### src/rtl/add_jmp_pkg.sv
// Shared definitions for the add/jump core: opcodes, FSM states, the
// instruction-word width formula and field-slice helpers.
// Instruction word layout, MSB first: {op[1:0], rs, rd, imm}.
package add_jmp_pkg;

    localparam logic [1:0] OP_LDI = 2'b00;
    localparam logic [1:0] OP_ADD = 2'b01;
    localparam logic [1:0] OP_JMP = 2'b10;
    localparam logic [1:0] OP_JNZ = 2'b11;

    // Helper functions work on a generously wide container so that a single
    // definition serves every legal parameterisation of the core.
    localparam int MAX_INST_W  = 256;
    localparam int MAX_FIELD_W = 128;

    typedef enum logic [1:0] {
        ST_IDLE  = 2'b00,
        ST_FETCH = 2'b01,
        ST_EXEC  = 2'b10
    } state_t;

    function automatic int inst_width(input int data_w, input int rs_w);
        return 2 + 2 * rs_w + data_w;
    endfunction

    function automatic logic [1:0] inst_op(input logic [MAX_INST_W-1:0] word,
                                           input int data_w, input int rs_w);
        return 2'(word >> (data_w + 2 * rs_w));
    endfunction

    function automatic logic [MAX_FIELD_W-1:0] inst_rs(input logic [MAX_INST_W-1:0] word,
                                                        input int data_w, input int rs_w);
        return MAX_FIELD_W'(word >> (data_w + rs_w));
    endfunction

    function automatic logic [MAX_FIELD_W-1:0] inst_rd(input logic [MAX_INST_W-1:0] word,
                                                        input int data_w);
        return MAX_FIELD_W'(word >> data_w);
    endfunction

    function automatic logic [MAX_FIELD_W-1:0] inst_imm(input logic [MAX_INST_W-1:0] word);
        return MAX_FIELD_W'(word);
    endfunction

endpackage

### src/rtl/add_jmp_regfile.sv
// General register file: two asynchronous read ports, one synchronous write
// port, synchronous active-high reset clearing every register.
module add_jmp_regfile
    import add_jmp_pkg::*;
#(
    parameter  int NREGS  = 4,
    parameter  int DATA_W = 16,
    localparam int RS_W   = $clog2(NREGS)
) (
    input  logic                    clk,
    input  logic                    rst,
    input  logic                    we,
    input  logic [RS_W-1:0]         waddr,
    input  logic [DATA_W-1:0]       wdata,
    input  logic [RS_W-1:0]         raddr_a,
    output logic [DATA_W-1:0]       rdata_a,
    input  logic [RS_W-1:0]         raddr_b,
    output logic [DATA_W-1:0]       rdata_b,
    output logic [NREGS*DATA_W-1:0] regs_flat
);

    logic [DATA_W-1:0] regs_r [NREGS];

    // Register storage: reset clears all entries, otherwise one write per cycle.
    always_ff @(posedge clk) begin
        if (rst) begin
            for (int i = 0; i < NREGS; i++) begin
                regs_r[i] <= {DATA_W{1'b0}};
            end
        end else if (we) begin
            regs_r[waddr] <= wdata;
        end
    end

    assign rdata_a = regs_r[raddr_a];
    assign rdata_b = regs_r[raddr_b];

    // Flatten the array for observation; r0 sits in the least significant slice.
    always_comb begin
        regs_flat = {(NREGS*DATA_W){1'b0}};
        for (int i = 0; i < NREGS; i++) begin
            regs_flat[i*DATA_W +: DATA_W] = regs_r[i];
        end
    end

endmodule

### src/rtl/add_jmp_core.sv
// Add/jump instruction-set processor core: program memory, program counter,
// fetch/execute FSM and the register-file instance.
// Optional feature macro: ADD_JMP_CORE_HALT_EN adds the 'halted' output; a
// JMP or taken JNZ that targets its own address then freezes stepping until
// rst or the next rising edge of prog.
module add_jmp_core
    import add_jmp_pkg::*;
#(
    parameter  int DATA_W     = 16,
    parameter  int NREGS      = 4,
    parameter  int PMEM_DEPTH = 16,
    localparam int RS_W       = $clog2(NREGS),
    localparam int PC_W       = $clog2(PMEM_DEPTH),
    localparam int INST_W     = inst_width(DATA_W, RS_W)
) (
    input  logic                    clk,
    input  logic                    rst,
    input  logic                    prog,
    input  logic                    prog_we,
    input  logic [1:0]              prog_op,
    input  logic [RS_W-1:0]         prog_rs,
    input  logic [RS_W-1:0]         prog_rd,
    input  logic [DATA_W-1:0]       prog_imm,
    input  logic                    advance,
    output logic                    busy,
    output logic [PC_W-1:0]         pc,
    output logic [PC_W-1:0]         wr_ptr,
    output logic [DATA_W-1:0]       o_b,
    output logic [NREGS*DATA_W-1:0] o_regs,
    output logic [INST_W-1:0]       inst_dbg
`ifdef ADD_JMP_CORE_HALT_EN
    ,
    output logic                    halted
`endif
);

    state_t              state_r;
    state_t              state_nx_s;
    logic                busy_r;
    logic                prog_d_r;
    logic                prog_rise_s;
    logic                mem_we_s;
    logic [INST_W-1:0]   mem_r [PMEM_DEPTH];
    logic [INST_W-1:0]   fetch_r;
    logic [INST_W-1:0]   inst_in_s;
    logic [PC_W-1:0]     pc_r;
    logic [PC_W-1:0]     wr_ptr_r;
    logic [PC_W-1:0]     wr_addr_s;
    logic [PC_W-1:0]     pc_inc_s;
    logic [PC_W-1:0]     pc_nx_s;
    logic [PC_W-1:0]     jmp_tgt_s;
    logic [1:0]          op_s;
    logic [RS_W-1:0]     rs_s;
    logic [RS_W-1:0]     rd_s;
    logic [DATA_W-1:0]   imm_s;
    logic [DATA_W-1:0]   rs_val_s;
    logic [DATA_W-1:0]   br_val_s;
    logic [DATA_W-1:0]   wr_data_s;
    logic                wr_en_s;
    logic                exec_s;
    logic                halt_block_s;
    logic [DATA_W-1:0]   o_b_r;
    logic [INST_W-1:0]   inst_dbg_r;

    assign prog_rise_s = prog & ~prog_d_r;
    assign mem_we_s    = prog & prog_we & ~rst;
    // A write in the same cycle as program-mode entry lands at address 0.
    assign wr_addr_s   = prog_rise_s ? {PC_W{1'b0}} : wr_ptr_r;
    assign inst_in_s   = {prog_op, prog_rs, prog_rd, prog_imm};
    assign exec_s      = (state_r == ST_EXEC);
    assign pc_inc_s    = pc_r + PC_W'(1);

    // Decode the word captured during FETCH.
    assign op_s      = inst_op(MAX_INST_W'(fetch_r), DATA_W, RS_W);
    assign rs_s      = RS_W'(inst_rs(MAX_INST_W'(fetch_r), DATA_W, RS_W));
    assign rd_s      = RS_W'(inst_rd(MAX_INST_W'(fetch_r), DATA_W));
    assign imm_s     = DATA_W'(inst_imm(MAX_INST_W'(fetch_r)));
    assign jmp_tgt_s = imm_s[PC_W-1:0];

    add_jmp_regfile #(
        .NREGS  (NREGS),
        .DATA_W (DATA_W)
    ) u_regfile (
        .clk       (clk),
        .rst       (rst),
        .we        (exec_s & wr_en_s),
        .waddr     (rd_s),
        .wdata     (wr_data_s),
        .raddr_a   (rs_s),
        .rdata_a   (rs_val_s),
        .raddr_b   (rs_s),
        .rdata_b   (br_val_s),
        .regs_flat (o_regs)
    );

    // Program memory: written only in program mode, read synchronously in FETCH.
    always_ff @(posedge clk) begin
        if (mem_we_s) begin
            mem_r[wr_addr_s] <= inst_in_s;
        end
        if (state_r == ST_FETCH) begin
            fetch_r <= mem_r[pc_r];
        end
    end

`ifdef ADD_JMP_CORE_HALT_EN
    logic halted_r;
    logic halt_hit_s;

    // A jump that lands on its own address is the halt condition.
    assign halt_hit_s = exec_s && (jmp_tgt_s == pc_r) &&
                        ((op_s == OP_JMP) || ((op_s == OP_JNZ) && (br_val_s != {DATA_W{1'b0}})));

    // Halt flag: set by a self-jump, cleared by reset or program-mode entry.
    always_ff @(posedge clk) begin
        if (rst) begin
            halted_r <= 1'b0;
        end else if (prog_rise_s) begin
            halted_r <= 1'b0;
        end else if (halt_hit_s) begin
            halted_r <= 1'b1;
        end
    end

    assign halt_block_s = halted_r;
    assign halted       = halted_r;
`else
    assign halt_block_s = 1'b0;
`endif

    // Execute-stage result selection: register write data and next pc.
    always_comb begin
        wr_en_s   = 1'b0;
        wr_data_s = {DATA_W{1'b0}};
        pc_nx_s   = pc_inc_s;
        case (op_s)
            OP_LDI: begin
                wr_en_s   = 1'b1;
                wr_data_s = imm_s;
            end
            OP_ADD: begin
                wr_en_s   = 1'b1;
                wr_data_s = imm_s + rs_val_s;
            end
            OP_JMP: begin
                pc_nx_s = jmp_tgt_s;
            end
            OP_JNZ: begin
                if (br_val_s != {DATA_W{1'b0}}) begin
                    pc_nx_s = jmp_tgt_s;
                end else begin
                    pc_nx_s = pc_inc_s;
                end
            end
            default: begin
                pc_nx_s = pc_inc_s;
            end
        endcase
    end

    // Next-state logic; a step starts only from IDLE in run mode.
    always_comb begin
        state_nx_s = state_r;
        case (state_r)
            ST_IDLE: begin
                if (advance && !prog && !halt_block_s) begin
                    state_nx_s = ST_FETCH;
                end else begin
                    state_nx_s = ST_IDLE;
                end
            end
            ST_FETCH: state_nx_s = ST_EXEC;
            ST_EXEC:  state_nx_s = ST_IDLE;
            default:  state_nx_s = ST_IDLE;
        endcase
    end

    // State register, pointers and architectural outputs.
    always_ff @(posedge clk) begin
        if (rst) begin
            state_r    <= ST_IDLE;
            busy_r     <= 1'b0;
            prog_d_r   <= 1'b0;
            pc_r       <= {PC_W{1'b0}};
            wr_ptr_r   <= {PC_W{1'b0}};
            o_b_r      <= {DATA_W{1'b0}};
            inst_dbg_r <= {INST_W{1'b0}};
        end else begin
            state_r  <= state_nx_s;
            busy_r   <= (state_nx_s != ST_IDLE);
            prog_d_r <= prog;
            if (prog_rise_s) begin
                pc_r <= {PC_W{1'b0}};
            end else if (exec_s) begin
                pc_r <= pc_nx_s;
            end
            if (mem_we_s) begin
                wr_ptr_r <= wr_addr_s + PC_W'(1);
            end else if (prog_rise_s) begin
                wr_ptr_r <= {PC_W{1'b0}};
            end
            if (exec_s) begin
                o_b_r      <= rs_val_s;
                inst_dbg_r <= fetch_r;
            end
        end
    end

    assign busy     = busy_r;
    assign pc       = pc_r;
    assign wr_ptr   = wr_ptr_r;
    assign o_b      = o_b_r;
    assign inst_dbg = inst_dbg_r;

endmodule

### config.mk
export PLATFORM = ihp-sg13g2
export DESIGN_NAME = add_jmp_core
export DESIGN_NICKNAME = d
export VERILOG_FILES = /design/src/rtl/add_jmp_pkg.sv /design/src/rtl/add_jmp_regfile.sv /design/src/rtl/add_jmp_core.sv
export SDC_FILE = /design/constraint.sdc
export NUM_CORES = 1
export LEC_CHECK = 0
export BUFFER_PORTS_ARGS = -buffer_cell sg13g2_buf_2
export CAP_MARGIN = 20
export CORE_MARGIN = 22
export CORE_UTILIZATION = 50
export CTS_CLUSTER_DIAMETER = 150
export DETAILED_ROUTE_END_ITERATION = 12
export PLACE_DENSITY = 0.81
export SYNTH_ARGS = -nofsm -noshare
export SYNTH_HDL_FRONTEND = slang
export SYNTH_HIERARCHICAL = 1
export SYNTH_SLANG_ARGS = --single-unit
### constraint.sdc
create_clock -name clk -period 3.15 [get_ports clk]
set_input_delay 0 -clock clk [delete_from_list [all_inputs] [get_ports clk]]
set_output_delay 0 -clock clk [all_outputs]
set_load 0.01 [all_outputs]
==> results.yml <==
outcome:
  status: "complete, but fails checks"
  violations: "fanout limit"
worst_setup_path:
  startpoint: "fetch_r[18]"
  crit_cells: 14
  slowest_stage: "a221oi_1"
  crit_path_end: "u_regfile/regs_r[2][14]"
  worst_setup_path_end_kind: "flop"
  critical_path.startpoint_type: "flop"
  reg2reg_slack_ns: 0.30
  worstReg2RegStart: "fetch_r[18]"
  r2r_cells: 14
  crit_required_ns: 3.31
  crit_type: "flop to flop"
  path_buf_inv: 1
  worstPathArrival_ns: 3.01
  path_max_fanout: 8
  cp_cell_sequence: "buf_2, mux4_1, a22oi_1, o21ai_1, a21oi_2, a221oi_1, o21ai_1, nand4_1, nand3_1, xnor2_1, or3_1, a21oi_2, nand2b_1, o21ai_1"
  cpPeakStageDelay_ns: 0.40
  timing.rr.end: "u_regfile/regs_r[2][14]"
  cpMostUsedCell: "o21ai_1"
  cp_top_family: "compound AO/OA/AOI/OAI gates"
routing:
  wl_per_cell_um: 34.0
  drtPass1Iterations: 4
  dr_total_vias: 15200
  drtIter0Drc: 800
  vias_per_cell: 6.22
  drt_wl_total_um: 83400
  drc: 0
  antenna_left: 0
placed_design:
  port_buffers: 137
  dp_hpwl_um: 62300
  place_congestion: 0.535
  dpl_cell_area_sq_um: 47300
floorplanning:
  core_sq_um: 85200
  die_w_um: 337
  nWellTaps: 0
  ios: 138
  rows: 77
  start_util: 0.504
  fp.dieArea_sq_um: 114000
  die_y_um: 337
synth:
  syn_inst: 1744
  synth_top_cell_by_area: "dfrbpq_1"
  ys_seq_elements: 488
  ys_types: 38
  avgSynthCellArea_sq_um: 24.6
  syn-cell-area_sq_um: 43000
  synth_area_leaders: "dfrbpq_1 (56%), mux2_1 (16%), mux4_1 (13%)"
  seq_area_frac_synth: 0.556
  synth_top_area_share: 0.556
  yosys_warnings: 4
power:
  power_density_nw_per_um2: 305
  p_total_mw: 15.7
  ir_drop_mv: 4.61
  power_leakage_nw: 2480
timing:
  fin_crit_sh: 0.905
  max_freq_mhz: 351
  hold_viol: 0
  rsz0062_at_grt: "no"
  worst_pin_slew_ns: 0.837
  finalSetupTns_ns: 0
  worst_hold_slack_ns: 0.0469
  setup_viol: 0
  fin_worst_skew_ns: 0.0169
  fanout_violations: 1
  relSlewSlack: 0.666
  fin_crit_ns: 2.85
  finalMaxSlewViolations: 0
cells_and_area:
  drive_gt1_frac: 0.102
  fin_nets: 2477
  area_growth_pct: 19.5
  n_fill_cell: 3927
  num_antenna_cells: 0
  fin_area_sq_um: 51400
cts:
  clock-root-buffer: "buf_16"
  clock_latency_ns: 0.32
  clk_pin_slew_ns: 0.03
  htree_levels: 4
  clockBufferDepth: 3
  cts_tree: "done"
  post-cts-setup-buffers: 0
  cts.sinks: 488
  numCtsBuffers: 78
global_routing:
  globalRouteTotalUtil: 0.0947
  grt_start_max_net_pins: 17
  grt_pass1_wl_um: 124000
  grt_use_metal3: 0.151
  grt_pass1_vias: 16000
  top_usage_layer: "Metal2"
  overflow: 0
  antenna_found_initial: 0
  grt.metal4_usage: 0.00287
  use_metal2: 0.234
worst_hold_path:
  hold_class: "input port to flop"
flow_run:
  max_cap_viol_count: 0
-- area by class of cell --
cell class	instances	area (sq um)	share of cell area
tie	488	3540	0.0689
multi-input combinational	1023	17100	0.332
sequential	488	23900	0.465
timing repair buffer	355	3090	0.0601
inverter	16	94.3	0.00184
clock buffer	81	3670	0.0715
-- layer usage --
| metal | part of all wire | routed length [um] | up-vias |
|---|---|---|---|
| Metal5 | 0.00040 | 33 | - |
| Metal4 | 0.029 | 2410 | 4 |
| Metal2 | 0.53 | 44000 | 7157 |
| Metal3 | 0.44 | 36900 | 361 |
| Metal1 | - | - | 7720 |
-- cell usage after synthesis, drive strengths merged --
cell type,instances
dfrbpq,488
mux2,389
buf,215
mux4,142
nand2,108
o21ai,75
a21oi,60
nand3b,54
nor2b,47
nor2,46
nand2b,25
inv,16
nand3,10
xnor2,10
nand4,8
nor3,8
xor2,8
nor4,6
or2,6
a21o,5
a22oi,5
or3,5
and2,3
and3,2
tiehi,2
a221oi,1
-- repair_timing --
item / in CTS / in global routing
endpoints found under the hold margin: 80 / 0
gates resized for setup: 0 / 0
hold buffers: 23 / 0
-- report_power, final --
part	internal, mW	total (mW)	switching [mW]
clock	3.73	5.59	1.86
combinational	0.732	1.25	0.522
sequential	8.67	8.85	0.175
-- worst min path at each step --
stage | startpoint | to | depth (start not counted)
after floorplan | advance | state_r[0] | 1
after global placement | prog | prog_d_r | 2
after detailed placement | prog | prog_d_r | 2
after CTS | prog_imm[4] | mem_r[12][4] | 3
after global routing | prog_imm[4] | mem_r[12][4] | 3
final | prog_imm[4] | mem_r[12][4] | 3
-- through the flow --
| stage | worst slack [ns] | utilization | cells |
|---|---|---|---|
| after global placement | 0.438 | 0.555 | 2347 |
| after floorplan | 0.745 | - | 2230 |
| final | 0.300 | 0.603 | 2451 |
| after detailed placement | 0.330 | 0.555 | 2347 |
| after CTS | 0.339 | 0.603 | 2451 |
| after global routing | 0.124 | 0.603 | 2451 |
-- registers in the layout, indices dropped and copies added (netlist names) --
name,flops
busy,1
fetch_r,22
inst_dbg,22
mem_r,352
o_b,16
pc,4
prog_d_r,1
state_r,2
u_regfile/regs_r,64
wr_ptr,4
-- placed cells by master (no fill, tap or decap), types with 6 or more instances in the layout --
master,n
dfrbpq_1,488
tiehi,488
mux2_1,382
buf_1,180
buf_2,147
mux4_1,142
nand2_1,107
buf_16,81
o21ai_1,75
a21oi_1,57
nand3b_1,54
nor2b_1,47
nor2_1,45
nand2b_1,25
dlygate4sd3_1,23
inv_1,14
nand3_1,10
xnor2_1,10
nand4_1,8
xor2_1,8
nor3_1,7
mux2_2,7
nor4_1,6
-- tightest hold or removal path: stages --
cell,delay (ns)
buf_2,0.06
buf_1,0.13
mux2_1,0.14
-- cells by family after synthesis --
kind of cell	share of synthesized area
xor gates and xnor gates	0.00608
other	0.000338
buffers and inverters	0.0461
muxes	0.290
and+or+nand+nor	0.0689
DFF	0.556
AOI/OAI and AO/OA	0.0320
Power figures use the tool's default switching activity.
